### src/rtl/servo_pwm_driver_if.sv
// servo_pwm_driver_if
// Groups the servo driver's control inputs and status outputs into one bundle.
//   en          : output enable (low forces both PWM lines low)
//   x_val/y_val : pan/tilt targets, unsigned 0..2047
//   pwm_x/pwm_y : registered servo PWM outputs
//   frame_start : one-cycle strobe, high while the frame counter is 0
//   x_applied/y_applied : slew-limited values currently driving the PWM
// Modports: master drives the targets and enable, slave is the driver itself.
interface servo_pwm_driver_if;
  logic        en;
  logic [10:0] x_val;
  logic [10:0] y_val;
  logic        pwm_x;
  logic        pwm_y;
  logic        frame_start;
  logic [10:0] x_applied;
  logic [10:0] y_applied;

  modport master (
    output en, x_val, y_val,
    input  pwm_x, pwm_y, frame_start, x_applied, y_applied
  );

  modport slave (
    input  en, x_val, y_val,
    output pwm_x, pwm_y, frame_start, x_applied, y_applied
  );
endinterface

### src/rtl/servo_pwm_driver.sv
// servo_pwm_driver
// Converts two 11-bit steering values into hobby-servo PWM for pan (x) and
// tilt (y). Targets are sampled once per frame at the counter wrap, pass
// through a per-frame slew limiter, and are mapped linearly to a clamped
// pulse width.
// Ports:
//   clk : system clock
//   rst : synchronous, active-high reset
//   bus : servo_pwm_driver_if.slave (en, x_val, y_val in; pwm_x, pwm_y,
//         frame_start, x_applied, y_applied out)
// Handshake: none; targets are level inputs sampled only on the wrap edge
// (cnt == FRAME_CYCLES-1 -> 0). A value presented on that very edge is used.
module servo_pwm_driver #(
  parameter int FRAME_CYCLES = 2_000_000,
  parameter int MIN_PULSE    = 100_000,
  parameter int SCALE        = 49,
  parameter int MAX_PULSE    = 200_000,
  parameter int MAX_STEP     = 64,
  parameter int CENTER       = 1024
) (
  input logic               clk,
  input logic               rst,
  servo_pwm_driver_if.slave bus
);

  localparam int CW = $clog2(FRAME_CYCLES);
  localparam int SW = $clog2(SCALE + 1);
  localparam int PW = 11 + SW;
  localparam logic signed [11:0] STEP_S = 12'(MAX_STEP);
  localparam logic [10:0]        STEP_U = 11'(MAX_STEP);

  logic [CW-1:0] cnt_q, cnt_d;
  logic [10:0]   x_app_q, x_app_d;
  logic [10:0]   y_app_q, y_app_d;
  logic          pwm_x_q, pwm_x_d;
  logic          pwm_y_q, pwm_y_d;
  logic          fs_q, fs_d;
  logic          wrap;
  logic [31:0]   width_x, width_y;

  // Move cur toward tgt by at most MAX_STEP; the clamped step can never
  // overshoot the target, so the result stays inside 0..2047.
  function automatic logic [10:0] slew(input logic [10:0] tgt,
                                       input logic [10:0] cur);
    logic signed [11:0] diff;
    diff = $signed({1'b0, tgt}) - $signed({1'b0, cur});
    if (diff > STEP_S)       return cur + STEP_U;
    else if (diff < -STEP_S) return cur - STEP_U;
    else                     return tgt;
  endfunction

  // Full-precision product, then saturate at MAX_PULSE.
  function automatic logic [31:0] pulse_width(input logic [10:0] a);
    logic [PW-1:0] prod;
    logic [31:0]   w;
    prod = {{SW{1'b0}}, a} * PW'(SCALE);
    w    = 32'(MIN_PULSE) + 32'(prod);
    return (w > 32'(MAX_PULSE)) ? 32'(MAX_PULSE) : w;
  endfunction

  always_comb begin
    width_x = pulse_width(x_app_q);
    width_y = pulse_width(y_app_q);
  end

  always_comb begin
    wrap    = 1'b0;
    cnt_d   = cnt_q;
    x_app_d = x_app_q;
    y_app_d = y_app_q;
    pwm_x_d = 1'b0;
    pwm_y_d = 1'b0;
    fs_d    = 1'b0;

    wrap  = (cnt_q == CW'(FRAME_CYCLES - 1));
    cnt_d = wrap ? '0 : cnt_q + CW'(1);
    if (wrap) begin
      x_app_d = slew(bus.x_val, x_app_q);
      y_app_d = slew(bus.y_val, y_app_q);
    end
    // Registered compare against the current count: the pulse lags cnt by
    // one cycle and is high for exactly width cycles.
    pwm_x_d = bus.en && (32'(cnt_q) < width_x);
    pwm_y_d = bus.en && (32'(cnt_q) < width_y);
    // Registered wrap flag lines up with cnt == 0.
    fs_d    = wrap;
  end

  always_ff @(posedge clk) begin
    if (rst) begin
      cnt_q   <= '0;
      x_app_q <= 11'(CENTER);
      y_app_q <= 11'(CENTER);
      pwm_x_q <= 1'b0;
      pwm_y_q <= 1'b0;
      fs_q    <= 1'b0;
    end else begin
      cnt_q   <= cnt_d;
      x_app_q <= x_app_d;
      y_app_q <= y_app_d;
      pwm_x_q <= pwm_x_d;
      pwm_y_q <= pwm_y_d;
      fs_q    <= fs_d;
    end
  end

  assign bus.pwm_x       = pwm_x_q;
  assign bus.pwm_y       = pwm_y_q;
  assign bus.frame_start = fs_q;
  assign bus.x_applied   = x_app_q;
  assign bus.y_applied   = y_app_q;

endmodule

### src/flat_wrapper.sv
// flat-port wrapper written by rule: the top's interface ports become plain ports
module servo_pwm_driver_flat 
#(
  parameter int FRAME_CYCLES = 2_000_000,
  parameter int MIN_PULSE    = 100_000,
  parameter int SCALE        = 49,
  parameter int MAX_PULSE    = 200_000,
  parameter int MAX_STEP     = 64,
  parameter int CENTER       = 1024
)
  (clk, rst, bus_en, bus_x_val, bus_y_val, bus_pwm_x, bus_pwm_y, bus_frame_start, bus_x_applied, bus_y_applied);
  servo_pwm_driver_if bus_i ();
  input logic clk;
  input logic rst;
  input wire logic [$bits(bus_i.en)-1:0] bus_en;
  input wire logic [$bits(bus_i.x_val)-1:0] bus_x_val;
  input wire logic [$bits(bus_i.y_val)-1:0] bus_y_val;
  output wire logic [$bits(bus_i.pwm_x)-1:0] bus_pwm_x;
  output wire logic [$bits(bus_i.pwm_y)-1:0] bus_pwm_y;
  output wire logic [$bits(bus_i.frame_start)-1:0] bus_frame_start;
  output wire logic [$bits(bus_i.x_applied)-1:0] bus_x_applied;
  output wire logic [$bits(bus_i.y_applied)-1:0] bus_y_applied;
  assign bus_i.en = bus_en;
  assign bus_i.x_val = bus_x_val;
  assign bus_i.y_val = bus_y_val;
  assign bus_pwm_x = bus_i.pwm_x;
  assign bus_pwm_y = bus_i.pwm_y;
  assign bus_frame_start = bus_i.frame_start;
  assign bus_x_applied = bus_i.x_applied;
  assign bus_y_applied = bus_i.y_applied;
  servo_pwm_driver #(.FRAME_CYCLES(FRAME_CYCLES), .MIN_PULSE(MIN_PULSE), .SCALE(SCALE), .MAX_PULSE(MAX_PULSE), .MAX_STEP(MAX_STEP), .CENTER(CENTER)) u_core (.clk(clk), .rst(rst), .bus(bus_i));
endmodule
### config.mk
export PLATFORM = asap7
export DESIGN_NAME = servo_pwm_driver_flat
export DESIGN_NICKNAME = d
export VERILOG_FILES = /design/src/rtl/servo_pwm_driver_if.sv /design/src/rtl/servo_pwm_driver.sv /design/src/flat_wrapper.sv
export SDC_FILE = /design/constraint.sdc
export NUM_CORES = 1
export LEC_CHECK = 0
export ABC_AREA = 1
export ABC_CLOCK_PERIOD_IN_PS = 840
export BUFFER_PORTS_ARGS = -buffer_cell BUFx2_ASAP7_75t_R
export CAP_MARGIN = 20
export CORE_MARGIN = 2.5
export CORE_UTILIZATION = 50
export CORNER = BC
export DETAILED_ROUTE_END_ITERATION = 7
export HOLD_SLACK_MARGIN = 8.0
export PLACE_DENSITY_LB_ADDON = 0.12
export SLEW_MARGIN = 20
export SYNTH_ARGS = -nofsm -noshare
export SYNTH_HDL_FRONTEND = slang
export SYNTH_SLANG_ARGS = --single-unit
### constraint.sdc
# times in ps, capacitances in fF
create_clock -name clk -period 840 [get_ports clk]
set_clock_uncertainty 15 [all_clocks]
set_input_delay 168 -clock clk [delete_from_list [all_inputs] [get_ports clk]]
set_output_delay 168 -clock clk [all_outputs]
set_load 2 [all_outputs]
Word-level counts from Yosys, hierarchy flattened --
Index checks and enable logic that the tools add are counted.
Word-level totals: register bits 46, bits in latches 0, memory bits (writable) 0, bits in read-only memories 0, input bits 25, output and inout bits 25, word-level logic and storage cells 35, memories kept 0
Operators by class: add/sub/neg operators 9, $mul 2, div/mod/pow operators 0, $lt $le $gt $ge 8, equal/unequal tests 1, shift-type cells 0, mux-type cells 6, bitwise gates (word level) 0, reductions and logical operators 3
Operator list (number):
- 32-bit by 18-bit > comparator with 1-bit output, second input constant | 2
- 21-bit by 32-bit < comparator with 1-bit output | 2
- 32-bit two-way mux | 2
- 11-bit two-way mux | 4
- 17-bit by 17-bit adder with 18-bit output, first input constant | 2
- 11-bit by 6-bit multiplier with 17-bit output, second input constant | 2
- 12-bit by 8-bit > comparator with 1-bit output, second input constant | 2
- 12-bit by 7-bit < comparator with 1-bit output, second input constant | 2
- 11-bit by 11-bit subtractor with 12-bit output | 2
- 11-bit by 7-bit adder with 11-bit output, second input constant | 2
- 11-bit by 7-bit subtractor with 11-bit output, second input constant | 2
- 21-bit by 1-bit adder with 21-bit output, second input constant | 1
- 21-bit equality test, second input constant | 1
- 1-bit logical AND | 2
- 2-bit OR reduction | 1

Longest topological paths before layout --
Gate-level depths: netlist (run 1).
depth after elaboration 6, gate-level depth with buffers 25, mapped depth without buffers 24

Worst setup path after synthesis (run 1) --
No wires, ideal clock.
path kind input -> register, start input bus_x_val[1], end register u_core.x_app_q[1] (netlist: u_core.bus.x_applied[1]), setup time 15.4 ps, arrival 486.8 ps, data required time 809.6 ps, setup slack 322.8 ps, cell stages on the path 21, path buffers 1, cells stage by stage AND2x2 -> AOI21x1 -> AOI21x1 -> OAI22x1 -> OR3x1 -> AND2x2 -> AOI21x1 -> MAJx2 -> AOI21x1 -> FAx1 -> XOR2x2 -> AND3x1 -> NAND3x1 -> AND2x2 -> INVx1 -> NAND2x1 -> INVx1 -> NAND2x1 -> BUFx2 -> AND2x2 -> NOR2x1
On the way: longest elaborated chain between the ends 4, elaborated cells between the ends (all ways) 5, those cells by class add/sub: 1; order compare: 2; mux: 2
RTL lines:
- start: declaration | RTL line flat_wrapper.sv:16 | input wire logic [$bits(bus_i.x_val)-1:0] bus_x_val;
- 11-bit by 11-bit subtractor with 12-bit output | RTL line servo_pwm_driver.sv:46 | diff = $signed({1'b0, tgt}) - $signed({1'b0, cur});
- 12-bit by 7-bit < comparator with 1-bit output | RTL line servo_pwm_driver.sv:48 | else if (diff < -STEP_S) return cur - STEP_U;
- 11-bit two-way mux | RTL line servo_pwm_driver.sv:48
- 11-bit two-way mux * | RTL line servo_pwm_driver.sv:47 | if (diff > STEP_S) return cur + STEP_U;
- end signal: assignment | RTL line servo_pwm_driver.sv:92 | x_app_q <= 11'(CENTER);
- end signal: assignment | RTL line servo_pwm_driver.sv:99 | x_app_q <= x_app_d;
- end: declaration | RTL line servo_pwm_driver.sv:33 | logic [10:0] x_app_q, x_app_d;
Every way passes the cells marked *; elsewhere a longest branch is shown, timed or not. A chain may end at the register's enable or synchronous reset.

Worst setup path after layout (run 1) --
start register u_core.x_app_q[3] (netlist: u_core.bus.x_applied[3]), end register u_core.pwm_x_q (netlist: u_core.bus.pwm_x)
On the way: longest elaborated chain between the ends 6
RTL lines:
- 11-bit by 6-bit multiplier with 17-bit output * | RTL line servo_pwm_driver.sv:56 | prod = {{SW{1'b0}}, a} * PW'(SCALE);
- 17-bit by 17-bit adder with 18-bit output * | RTL line servo_pwm_driver.sv:57 | w = 32'(MIN_PULSE) + 32'(prod);
- 32-bit by 18-bit > comparator with 1-bit output | RTL line servo_pwm_driver.sv:58 | return (w > 32'(MAX_PULSE)) ? 32'(MAX_PULSE) : w;
- 32-bit two-way mux * | RTL line servo_pwm_driver.sv:58
- 21-bit by 32-bit < comparator with 1-bit output * | RTL line servo_pwm_driver.sv:83 | pwm_x_d = bus.en && (32'(cnt_q) < width_x);
- 1-bit logical AND * | RTL line servo_pwm_driver.sv:83
- end signal: assignment | RTL line servo_pwm_driver.sv:101 | pwm_x_q <= pwm_x_d;
- end: declaration | RTL line servo_pwm_driver.sv:35 | logic pwm_x_q, pwm_x_d;
Marked as above.

==> run_summary.xml, run 1 <==
<?xml version="1.0" encoding="UTF-8"?>
<metrics>
  <group name="die">
    <metric name="fp.dieArea" unit="um^2">396</metric>
    <metric name="start_util" unit="">0.513</metric>
    <metric name="row_count" unit="">54</metric>
    <metric name="core" unit="um^2">217</metric>
    <metric name="die_y" unit="um">19.9</metric>
    <metric name="dieWidth" unit="um">19.9</metric>
    <metric name="design.portCount" unit="">50</metric>
  </group>
  <group name="worst_setup_path">
    <metric name="timing.critical_path.required" unit="ps">863</metric>
    <metric name="crit_path_start_kind" unit="">flop</metric>
    <metric name="crit_path_end_kind" unit="">flop</metric>
    <metric name="critPathArrivalTime" unit="ps">555</metric>
    <metric name="path_max_fanout" unit="">12</metric>
    <metric name="worstSetupPathType" unit="">reg2reg</metric>
  </group>
  <group name="logic_synthesis">
    <metric name="synth_compound_area_frac" unit="">0.256</metric>
    <metric name="syn_avg_cell_area" unit="um^2">0.110</metric>
    <metric name="mappedNetlistArea" unit="um^2">111</metric>
    <metric name="synthSimpleGateAreaFrac" unit="">0.349</metric>
    <metric name="synth_sequential_area_ratio" unit="">0.121</metric>
    <metric name="syn-num-nets" unit="">1046</metric>
    <metric name="synth_seq_cells" unit="">46</metric>
    <metric name="count_of_distinct_cell_types_in_the_synthesized_netlist" unit="">43</metric>
    <metric name="synth_ff_type" unit="">DFFHQNx1</metric>
    <metric name="yosys.area_share.adder" unit="">0.0308</metric>
    <metric name="fraction_of_synthesis_flops_using_an_asynchronous_set_or_reset_pin" unit="">0</metric>
    <metric name="synth_xor_xnor_area_share" unit="">0.147</metric>
    <metric name="yosysWarnings" unit="">1</metric>
    <metric name="syn_inst" unit="">1010</metric>
    <metric name="synth_comb_area_leader" unit="">simple AND/OR/NAND/NOR gates</metric>
  </group>
  <group name="sta">
    <metric name="finalCritPeriodShare" unit="">0.633</metric>
    <metric name="slew_violations" unit="">0</metric>
    <metric name="setup-tns-final" unit="ps">0</metric>
    <metric name="relSlewSlack" unit="">0.429</metric>
    <metric name="setup-violations-final" unit="">0</metric>
    <metric name="achievable-frequency" unit="GHz">1.88</metric>
    <metric name="finalCriticalPeriod" unit="ps">532</metric>
    <metric name="grt_setup_unrepaired" unit="">false</metric>
    <metric name="finalWorstSetupSlack" unit="ps">308</metric>
    <metric name="timing_hold_violations_final" unit="">0</metric>
    <metric name="tightest_slew" unit="ps">183</metric>
  </group>
  <group name="cells_and_area">
    <metric name="mostFrequentLayoutCells" unit="">INVx1 (135), NAND2x1 (129), NOR2x1 (100)</metric>
    <metric name="count_of_fill_cells_added_during_filler_insertion" unit="">1271</metric>
    <metric name="layout.cells.most_common" unit="">INVx1</metric>
    <metric name="antenna_cells_inserted" unit="">0</metric>
    <metric name="final_net_count" unit="">1068</metric>
    <metric name="syn_to_layout_area_delta" unit="%">4.62</metric>
    <metric name="final_layout_size_suffix_gt1_frac" unit="">0.295</metric>
    <metric name="final_core_util" unit="">0.537</metric>
  </group>
  <group name="pwr">
    <metric name="total_switching_power" unit="mW">0.0472</metric>
    <metric name="seq_power_share" unit="">0.442</metric>
    <metric name="power_leakage" unit="nW">84.7</metric>
    <metric name="power_density" unit="nW/um^2">1620</metric>
    <metric name="totalPowerFinal" unit="mW">0.188</metric>
    <metric name="combPwrFrac" unit="">0.132</metric>
    <metric name="share_clk_of_total_power" unit="">0.426</metric>
    <metric name="switching_share" unit="">0.251</metric>
    <metric name="ir_worst_vdd" unit="mV">1.09</metric>
    <metric name="cell_internal_pwr" unit="mW">0.141</metric>
  </group>
  <group name="cts">
    <metric name="clk_transition_reported_paths" unit="ps">23</metric>
    <metric name="cts_tree" unit="">built</metric>
    <metric name="clock_tree.root_cell" unit="">BUFx4</metric>
    <metric name="tritoncts.num_buffers" unit="">5</metric>
    <metric name="post-cts-setup-buffers" unit="">0</metric>
    <metric name="post_cts_resize_count" unit="">0</metric>
    <metric name="worst_skew_pair.late_latency" unit="ps">46</metric>
    <metric name="ctsLongestPathBuffers" unit="">2</metric>
    <metric name="tritoncts_num_sinks" unit="">46</metric>
    <metric name="hold_buffers" unit="">0</metric>
    <metric name="cts_max_level" unit="">2</metric>
  </group>
  <group name="global_routing">
    <metric name="pin_count_of_the_biggest_net_entering_global_routing" unit="">31</metric>
    <metric name="grt_util_all_layers" unit="">0.0609</metric>
    <metric name="wire_length_of_the_first_global_routing_pass" unit="um">3250</metric>
    <metric name="vias_in_the_first_global_route" unit="">7010</metric>
    <metric name="globalRoute.totalOverflow" unit="">0</metric>
  </group>
  <group name="detailed_routing">
    <metric name="postRouteAntennaNets" unit="">0</metric>
    <metric name="detail_route.vias_per_cell" unit="">6.69</metric>
    <metric name="post-route-drc-count" unit="">0</metric>
    <metric name="postRouteWirelength" unit="um">1950</metric>
    <metric name="route.detailed.wl_per_inst" unit="um">1.71</metric>
    <metric name="dr_total_vias" unit="">7637</metric>
    <metric name="drt_first_iter_violations" unit="">108</metric>
    <metric name="drt_pass1_iterations" unit="">2</metric>
  </group>
  <group name="outcome">
    <metric name="status" unit="">completed</metric>
  </group>
  <group name="place">
    <metric name="post_placement_setup_slack" unit="ps">286</metric>
    <metric name="place.port_buffers" unit="">49</metric>
    <metric name="detailed_place_hpwl" unit="um">1700</metric>
    <metric name="gpl.final_weighted_congestion" unit="">0.550</metric>
  </group>
  <group name="job">
    <metric name="max_cap_violations" unit="">0</metric>
  </group>
  <group name="worst_hold_path">
    <metric name="type_of_the_tightest_min_delay_check" unit="">reg2reg</metric>
  </group>
</metrics>
-- sequential cells by signal, summed over array words and instances, names as in the netlist --
signal / flops
u_core.bus.frame_start: 1
u_core.bus.pwm_x: 1
u_core.bus.pwm_y: 1
u_core.bus.x_applied: 11
u_core.bus.y_applied: 11
u_core.cnt_q: 21
-- path summary, 6_finish.rpt --
kind,startpoint,endpoint,slack (ps),cells past startpoint
max reg2reg,u_core.bus.x_applied[3]$_SDFFE_PP0P_,u_core.bus.pwm_x$_SDFF_PP0_,308,22
min,u_core.cnt_q[20]$_SDFF_PP0_,u_core.cnt_q[20]$_SDFF_PP0_,31,1
max,u_core.bus.x_applied[3]$_SDFFE_PP0P_,u_core.bus.pwm_x$_SDFF_PP0_,308,22
min reg2reg,u_core.cnt_q[20]$_SDFF_PP0_,u_core.cnt_q[20]$_SDFF_PP0_,31,1
-- power by group through the flow --
stage / combinational, mW / clock, mW / sequential (mW)
3_5_place_dp: 0.0249 / 0 / 0.0865
6_report: 0.0248 / 0.0802 / 0.0831
5_1_grt: 0.0260 / 0.0836 / 0.0832
3_3_place_gp: 0.0248 / 0 / 0.0865
2_1_floorplan: 0.0188 / 0 / 0.0864
4_1_cts: 0.0249 / 0.0813 / 0.0831
-- synth_stat cells (all sizes together), types with 3 or more instances --
master | number | share of area
INV | 157 | 0.066
NAND2 | 143 | 0.12
NOR2 | 107 | 0.088
OAI21 | 88 | 0.092
XOR2 | 87 | 0.13
AOI21 | 77 | 0.081
AND2 | 59 | 0.047
DFFHQN | 46 | 0.12
AO21 | 42 | 0.033
AND3 | 35 | 0.028
BUF | 34 | 0.030
OA21 | 24 | 0.022
NAND3 | 20 | 0.030
XNOR2 | 15 | 0.022
FA | 11 | 0.020
NOR3 | 11 | 0.016
MAJ | 9 | 0.011
AO221 | 5 | 0.0066
OR2 | 5 | 0.0039
OR3 | 5 | 0.0039
OR5 | 5 | 0.0052
AND4 | 4 | 0.0037
AO22 | 4 | 0.0047
OA211 | 4 | 0.0042
OAI22 | 3 | 0.0039
-- critical path: stages (launching register included) --
cell and delay (ps):
DFFHQNx1 69, AND2x2 32, INVx4 9, FAx1 58, NOR2x1 25, FAx1 50, INVx1 19, NOR3x1 19
NOR2x2 17, NOR2x1 19, INVx1 16, NOR2x1 19, OAI21x1 19, NAND2x1 9, XOR2x2 25, NAND2x1 7
OAI21x1 25, NAND2x1 11, OAI21x1 14, INVx1 10, NAND3x1 14, NAND2x1 9, AOI21x1 9
-- area by class of cell --
cell class | count | area, um^2 | area share
clock buffers | 7 | 1.39 | 0.0119
clock inverters | 1 | 0.321 | 0.00276
inverters | 157 | 7.36 | 0.0633
multi-input cells | 773 | 87.1 | 0.749
flip-flops and latches | 46 | 13.4 | 0.115
well taps | 108 | 3.15 | 0.0271
repair buffers | 49 | 3.57 | 0.0307
-- cells by family after synthesis --
logic type / after synthesis
XOR/XNOR: 102
AND/OR/NAND/NOR: 398
adder cells (fa/ha/maj): 20
buffers and inverters: 191
AO/OA/AOI/OAI: 253
flip-flops: 46
-- metrics by stage --
stage	hold WS, ps	cells	cell area (um^2)
floorplan	28.3	1010	111
global placement	31.1	1133	115
detailed placement	30.8	1133	115
CTS	31.3	1141	116
global route	33.0	1141	116
finish	30.8	1141	116
-- routing by layer --
layer | track usage | wire (um) | up-vias
M1 | - | - | 3252
M2 | 0.148 | 875 | 4134
M5 | 0.00905 | 37 | 0
M4 | 0.0207 | 141 | 32
M6 | 0 | 0 | 0
M3 | 0.117 | 893 | 219
M7 | 0 | 0 | -
Note: power is estimated with default switching activity, not from simulation.
==> run 2, diff against run 1 <==
- ABC_CLOCK_PERIOD_IN_PS: 840 -> 450
- clock period: 840 -> 450 ps (I/O delays scaled with it)
==> run 2 against run 1 <==
Compared with the run above:
- critical path depth unchanged
- critical path type unchanged
- largest cell class unchanged
- sequential power up 87%
- setup slack worse by 310 ps
==> run_summary.xml, run 2 (same netlist as run 1, synthesis figures left out) <==
<?xml version="1.0" encoding="UTF-8"?>
<metrics>
  <group name="outcome">
    <metric name="status" unit="">completed</metric>
  </group>
  <group name="detailed_routing">
    <metric name="postRouteAntennaNets" unit="">0</metric>
    <metric name="postRouteWirelength" unit="um">2020</metric>
    <metric name="post-route-drc-count" unit="">0</metric>
    <metric name="drt_pass1_iterations" unit="">3</metric>
    <metric name="detail_route.vias_per_cell" unit="">6.54</metric>
    <metric name="route.m3.wl" unit="um">956</metric>
    <metric name="routed-wl-m4" unit="um">128</metric>
    <metric name="dr_total_vias" unit="">7910</metric>
    <metric name="route.detailed.wl_per_inst" unit="um">1.67</metric>
    <metric name="route.layer.m2.wl" unit="um">903</metric>
    <metric name="drt_first_iter_violations" unit="">143</metric>
  </group>
  <group name="sta">
    <metric name="setup-tns-final" unit="ps">0</metric>
    <metric name="tightest_slew" unit="ps">72.2</metric>
    <metric name="finalCritPeriodShare" unit="">0.995</metric>
    <metric name="slew_violations" unit="">0</metric>
    <metric name="timing_hold_violations_final" unit="">0</metric>
    <metric name="relSlewSlack" unit="">0.774</metric>
    <metric name="finalCriticalPeriod" unit="ps">448</metric>
    <metric name="grt_setup_unrepaired" unit="">true</metric>
    <metric name="setup-violations-final" unit="">0</metric>
    <metric name="achievable-frequency" unit="GHz">2.23</metric>
  </group>
  <group name="cts">
    <metric name="clock_tree.root_cell" unit="">BUFx4</metric>
    <metric name="ctsLongestPathBuffers" unit="">2</metric>
    <metric name="clk_transition_reported_paths" unit="ps">23</metric>
    <metric name="cts_tree" unit="">built</metric>
    <metric name="tritoncts.num_buffers" unit="">5</metric>
    <metric name="tritoncts_num_sinks" unit="">46</metric>
    <metric name="hold_buffers" unit="">0</metric>
    <metric name="cts_max_level" unit="">2</metric>
    <metric name="worst_skew_pair.late_latency" unit="ps">46</metric>
  </group>
  <group name="global_routing">
    <metric name="wire_length_of_the_first_global_routing_pass" unit="um">3330</metric>
    <metric name="vias_in_the_first_global_route" unit="">7228</metric>
    <metric name="pin_count_of_the_biggest_net_entering_global_routing" unit="">31</metric>
    <metric name="grt_util_all_layers" unit="">0.0625</metric>
    <metric name="globalRoute.totalOverflow" unit="">0</metric>
  </group>
  <group name="pwr">
    <metric name="power_density" unit="nW/um^2">2440</metric>
    <metric name="share_clk_of_total_power" unit="">0.320</metric>
    <metric name="seq_power_share" unit="">0.521</metric>
    <metric name="total_switching_power" unit="mW">0.0894</metric>
    <metric name="combPwrFrac" unit="">0.159</metric>
    <metric name="switching_share" unit="">0.300</metric>
    <metric name="power_leakage" unit="nW">94.1</metric>
    <metric name="ir_worst_vdd" unit="mV">1.74</metric>
    <metric name="cell_internal_pwr" unit="mW">0.208</metric>
    <metric name="totalPowerFinal" unit="mW">0.298</metric>
  </group>
  <group name="worst_setup_path">
    <metric name="path_max_fanout" unit="">6</metric>
    <metric name="critPathArrivalTime" unit="ps">471</metric>
    <metric name="crit_path_end_kind" unit="">flop</metric>
    <metric name="worstSetupPathType" unit="">reg2reg</metric>
    <metric name="timing.critical_path.required" unit="ps">473</metric>
    <metric name="crit_path_start_kind" unit="">flop</metric>
  </group>
  <group name="place">
    <metric name="detailed_place_hpwl" unit="um">1790</metric>
    <metric name="place.port_buffers" unit="">49</metric>
    <metric name="gpl.final_weighted_congestion" unit="">0.561</metric>
  </group>
  <group name="die">
    <metric name="design.portCount" unit="">50</metric>
    <metric name="start_util" unit="">0.513</metric>
    <metric name="row_count" unit="">54</metric>
    <metric name="dieWidth" unit="um">19.9</metric>
    <metric name="fp.dieArea" unit="um^2">396</metric>
    <metric name="core" unit="um^2">217</metric>
    <metric name="die_y" unit="um">19.9</metric>
  </group>
  <group name="cells_and_area">
    <metric name="antenna_cells_inserted" unit="">0</metric>
    <metric name="final_net_count" unit="">1137</metric>
    <metric name="final_core_util" unit="">0.563</metric>
    <metric name="largest_register" unit="">u_core.cnt_q</metric>
    <metric name="layout.cells.most_common" unit="">INVx1</metric>
    <metric name="number_of_flip_flops_under_the_largest_register_name" unit="">21</metric>
    <metric name="syn_to_layout_area_delta" unit="%">9.71</metric>
    <metric name="mostFrequentLayoutCells" unit="">INVx1 (133), NAND2x1 (129), NOR2x1 (96)</metric>
    <metric name="final_layout_size_suffix_gt1_frac" unit="">0.346</metric>
  </group>
  <group name="job">
    <metric name="max_cap_violations" unit="">0</metric>
  </group>
  <group name="worst_hold_path">
    <metric name="type_of_the_tightest_min_delay_check" unit="">reg2reg</metric>
  </group>
</metrics>
==> run 2: cell count changes in the layout (fill, tap and decap cells not counted), moves of 2 or more <==
cell | previous run | this run
BUFx6f | 0 | 4
INVx1 | 135 | 133
INVx6 | 0 | 2
BUFx3 | 0 | 65
INVx2 | 14 | 16
NOR2x2 | 7 | 11
BUFx24 | 2 | 0
NOR2x1 | 100 | 96
==> run 2: path summary, 6_finish.rpt <==
path                                             start                           to  slack [ps]  depth (start not counted)
setup reg to reg  u_core.bus.x_applied[3]$_SDFFE_PP0P_  u_core.bus.pwm_x$_SDFF_PP0_           2                         22
hold reg to reg            u_core.cnt_q[20]$_SDFF_PP0_  u_core.cnt_q[20]$_SDFF_PP0_          32                          1
hold / removal             u_core.cnt_q[20]$_SDFF_PP0_  u_core.cnt_q[20]$_SDFF_PP0_          32                          1
setup / recovery  u_core.bus.x_applied[3]$_SDFFE_PP0P_  u_core.bus.pwm_x$_SDFF_PP0_           2                         22
==> run 2: what timing repair did <==
item,CTS,global route
gates resized for setup,0,3
endpoints found under the setup margin,2,2
pin swaps,2,26
setup buffers,2,7
==> run 2: layout make-up <==
cell class | instances | area (um^2)
Timing Repair Buffer | 118 | 9.84
Multi-Input combinational cell | 773 | 87.3
Tap cell | 108 | 3.15
Sequential cell | 46 | 13.4
Fill cell | 1273 | 94.6
Clock buffer | 5 | 0.510
Inverter | 157 | 7.39
Clock inverter | 3 | 0.306
==> run 2: power by group through the flow <==
stage | Sequential, mW | Combinational, mW | Clock [mW]
final | 0.155 | 0.0474 | 0.0952
after global routing | 0.155 | 0.0496 | 0.101
after CTS | 0.155 | 0.0477 | 0.0976
after detailed placement | 0.161 | 0.0476 | 0
after global placement | 0.161 | 0.0476 | 0
after floorplan | 0.161 | 0.0351 | 0
==> run 2: routing by layer <==
metal,part of all wire,up-vias,track usage
M1,-,3391,-
M2,0.45,4295,0.152
M3,0.47,197,0.123
M4,0.063,27,0.0171
M5,0.015,0,0.00864
M6,0,0,0
M7,0,-,0
==> run 2: critical path, cell delays in order (launching register included) <==
cell,delay (ps)
DFFHQNx1,48
AND2x2,24
INVx4,8
FAx1,43
NOR2x1,17
FAx1,41
BUFx3,20
AOI21x1,12
NOR2x2,17
NOR2x2,15
INVx2,11
OAI21x1,13
OAI21x1,13
NAND2x1,13
XOR2x2,25
NAND2x1,7
OAI21x1,26
NAND2x1,11
OAI21x1,10
NOR2x1,13
NAND3x1,15
NAND2x1,9
AOI21x1,9
==> run 2: through the flow <==
stage	worst slack (ps)	instance area (um^2)	instances	hold slack, ps
after CTS	0.181	121	1203	32.2
after global routing	-20.3	122	1210	33.6
after detailed placement	-2.54	120	1193	31.3
after floorplan	-29.2	111	1010	28.3
final	2.24	122	1210	31.9
after global placement	0.685	120	1193	30.7
==> run 3, diff against run 2 <==
- BUFFER_PORTS_ARGS: -buffer_cell BUFx2_ASAP7_75t_R -> default
- DONT_BUFFER_PORTS: default -> 1
==> run 3 against run 2 <==
Compared with the run above:
- global-route usage barely moved
- final cell count shrank 4.0%
- count of clock-buffer cells in the layout grew 2
- sequential power is essentially flat
- via count down 2.9%
- largest power group unchanged
- worst hold slack worse by 3.9 ps
- critical path depth shrank 2
==> run_summary.xml, run 3 (same netlist as run 1, synthesis figures left out) <==
<?xml version="1.0" encoding="UTF-8"?>
<metrics>
  <group name="pwr">
    <metric name="totalPowerFinal" unit="mW">0.311</metric>
    <metric name="power_density" unit="nW/um^2">2610</metric>
    <metric name="power_leakage" unit="nW">91.7</metric>
    <metric name="ir_worst_vdd" unit="mV">2.68</metric>
  </group>
  <group name="worst_setup_path">
    <metric name="rrSetupSlack" unit="ps">7</metric>
    <metric name="worstSetupPathType" unit="">reg2reg</metric>
    <metric name="timing.critical_path.from" unit="">u_core.bus.y_applied[3]$_SDFFE_PP0P_</metric>
    <metric name="timing.critical_path.required" unit="ps">472</metric>
    <metric name="worst_r2r_path_depth" unit="">20</metric>
    <metric name="crit_path_end_kind" unit="">flop</metric>
    <metric name="crit_path_start_kind" unit="">flop</metric>
    <metric name="critPathArrivalTime" unit="ps">465</metric>
    <metric name="path_max_fanout" unit="">5</metric>
    <metric name="critical_path.reg2reg.endpoint" unit="">u_core.bus.pwm_y$_SDFF_PP0_</metric>
    <metric name="setup_crit_end" unit="">u_core.bus.pwm_y$_SDFF_PP0_</metric>
    <metric name="reg2reg_start" unit="">u_core.bus.y_applied[3]$_SDFFE_PP0P_</metric>
  </group>
  <group name="job">
    <metric name="max_cap_violations" unit="">0</metric>
  </group>
  <group name="cells_and_area">
    <metric name="antenna_cells_inserted" unit="">0</metric>
    <metric name="final_layout_size_suffix_gt1_frac" unit="">0.318</metric>
    <metric name="mostFrequentLayoutCells" unit="">INVx1 (132), NAND2x1 (128), NOR2x1 (95)</metric>
    <metric name="largest_register" unit="">u_core.cnt_q</metric>
    <metric name="multi_input_gate_area_in_the_final_layout" unit="um^2">87.5</metric>
    <metric name="area_of_all_sequential_standard_cells" unit="um^2">13.4</metric>
    <metric name="count_of_fill_cells_added_during_filler_insertion" unit="">1248</metric>
    <metric name="syn_to_layout_area_delta" unit="%">6.91</metric>
    <metric name="layout.cells.most_common" unit="">INVx1</metric>
    <metric name="number_of_flip_flops_under_the_largest_register_name" unit="">21</metric>
    <metric name="final_core_util" unit="">0.549</metric>
    <metric name="final_net_count" unit="">1088</metric>
  </group>
  <group name="die">
    <metric name="row_count" unit="">54</metric>
    <metric name="start_util" unit="">0.513</metric>
    <metric name="dieWidth" unit="um">19.9</metric>
    <metric name="design.portCount" unit="">50</metric>
    <metric name="core" unit="um^2">217</metric>
    <metric name="fp.dieArea" unit="um^2">396</metric>
    <metric name="die_y" unit="um">19.9</metric>
  </group>
  <group name="sta">
    <metric name="achievable-frequency" unit="GHz">2.26</metric>
    <metric name="relSlewSlack" unit="">0.742</metric>
    <metric name="finalCritPeriodShare" unit="">0.985</metric>
    <metric name="timing_hold_violations_final" unit="">0</metric>
    <metric name="tightest_slew" unit="ps">82.7</metric>
    <metric name="slew_violations" unit="">0</metric>
    <metric name="grt_setup_unrepaired" unit="">true</metric>
    <metric name="finalWorstSetupSlack" unit="ps">6.70</metric>
    <metric name="finalCriticalPeriod" unit="ps">443</metric>
    <metric name="setup-violations-final" unit="">0</metric>
  </group>
  <group name="detailed_routing">
    <metric name="dr_total_vias" unit="">7680</metric>
    <metric name="postRouteAntennaNets" unit="">0</metric>
    <metric name="post-route-drc-count" unit="">0</metric>
    <metric name="drt_pass1_iterations" unit="">4</metric>
    <metric name="postRouteWirelength" unit="um">2010</metric>
    <metric name="drt_first_iter_violations" unit="">71</metric>
    <metric name="route.detailed.wl_per_inst" unit="um">1.73</metric>
    <metric name="detail_route.vias_per_cell" unit="">6.61</metric>
  </group>
  <group name="cts">
    <metric name="cts_tree" unit="">built</metric>
    <metric name="ctsLongestPathBuffers" unit="">2</metric>
    <metric name="cts_max_level" unit="">2</metric>
    <metric name="hold_buffers" unit="">0</metric>
    <metric name="tritoncts_num_sinks" unit="">46</metric>
    <metric name="worst_skew_pair.late_latency" unit="ps">46</metric>
    <metric name="clock_tree.root_cell" unit="">BUFx4</metric>
    <metric name="clk_transition_reported_paths" unit="ps">23</metric>
    <metric name="tritoncts.num_buffers" unit="">5</metric>
  </group>
  <group name="place">
    <metric name="gpl.final_weighted_congestion" unit="">0.553</metric>
    <metric name="place.port_buffers" unit="">0</metric>
    <metric name="post_placement_setup_slack" unit="ps">-7.38</metric>
    <metric name="detailed_place_hpwl" unit="um">1780</metric>
  </group>
  <group name="outcome">
    <metric name="status" unit="">completed</metric>
  </group>
  <group name="global_routing">
    <metric name="wire_length_of_the_first_global_routing_pass" unit="um">3310</metric>
    <metric name="vias_in_the_first_global_route" unit="">6908</metric>
    <metric name="grt_util_all_layers" unit="">0.0627</metric>
    <metric name="globalRoute.totalOverflow" unit="">0</metric>
    <metric name="pin_count_of_the_biggest_net_entering_global_routing" unit="">17</metric>
  </group>
  <group name="worst_hold_path">
    <metric name="type_of_the_tightest_min_delay_check" unit="">in2reg</metric>
  </group>
</metrics>
run 3: how the worst min path moves through the flow:
stage	start	endpoint	slack [ps]	cells past startpoint
global route	bus_y_val[3]	u_core.bus.y_applied[3]$_SDFFE_PP0P_	27	2
floorplan	u_core.cnt_q[20]$_SDFF_PP0_	u_core.cnt_q[20]$_SDFF_PP0_	28	1
CTS	bus_y_val[3]	u_core.bus.y_applied[3]$_SDFFE_PP0P_	27	2
detailed placement	u_core.cnt_q[20]$_SDFF_PP0_	u_core.cnt_q[20]$_SDFF_PP0_	31	1
global placement	u_core.cnt_q[20]$_SDFF_PP0_	u_core.cnt_q[20]$_SDFF_PP0_	31	1
finish	bus_y_val[3]	u_core.bus.y_applied[3]$_SDFFE_PP0P_	28	2
run 3: final cells by class:
cell class                 count  area share
clock buffer                   7     0.00859
tap                          108      0.0265
inverter                     157      0.0623
multi-input combinational    773       0.736
clock inverter                 1    0.000613
timing repair buffer          69      0.0528
sequential                    46       0.113
run 3: per-layer routing:
layer | share of wire | track usage | vias to the layer above | routed length, um
M1 | - | - | 3291 | -
M2 | 0.44 | 0.154 | 4132 | 882
M3 | 0.46 | 0.118 | 228 | 926
M4 | 0.080 | 0.0229 | 29 | 160
M5 | 0.019 | 0.00885 | 0 | 39
M6 | 0 | 0 | 0 | 0
M7 | 0 | 0 | - | 0
run 3: power by group:
group | switching [mW] | internal [mW] | total [mW]
Combinational | 0.0201 | 0.0176 | 0.0378
Clock | 0.0573 | 0.0603 | 0.118
Sequential | 0.00126 | 0.154 | 0.155
Total | 0.0787 | 0.232 | 0.311
run 3: worst max-delay path, cell delays in order, from the launching register on:
cell and delay [ps]:
DFFHQNx1 50, XOR2x2 31, FAx1 27, BUFx3 19, NOR2x2 8, FAx1 37
BUFx3 18, XNOR2x2 27, NOR2x2 16, NAND3x2 22, AOI21x1 16, NOR2x1 10
XOR2x2 29, NAND2x1 8, OAI21x1 25, NAND3x1 13, NAND3x1 17, NOR2x1 13
NAND2x1 10, NAND2x1 9, AOI21x1 9
run 3: stage by stage:
stage          instance area (um^2)  instances  hold WS [ps]  TNS, ps
2_1_floorplan                   111       1010          28.3    -29.2
3_3_place_gp                    116       1140          31.0    -4.04
3_5_place_dp                    116       1140          31.0    -11.5
4_1_cts                         118       1155          27.3        0
5_1_grt                         119       1161          26.8    -16.7
6_report                        119       1161          28.0        0
run 3: timing repair:
item	4_1_cts	5_1_grt
pin swaps	7	24
setup buffers	7	6
endpoints found under the setup margin	2	8
cloned	0	0
resized for setup	1	6
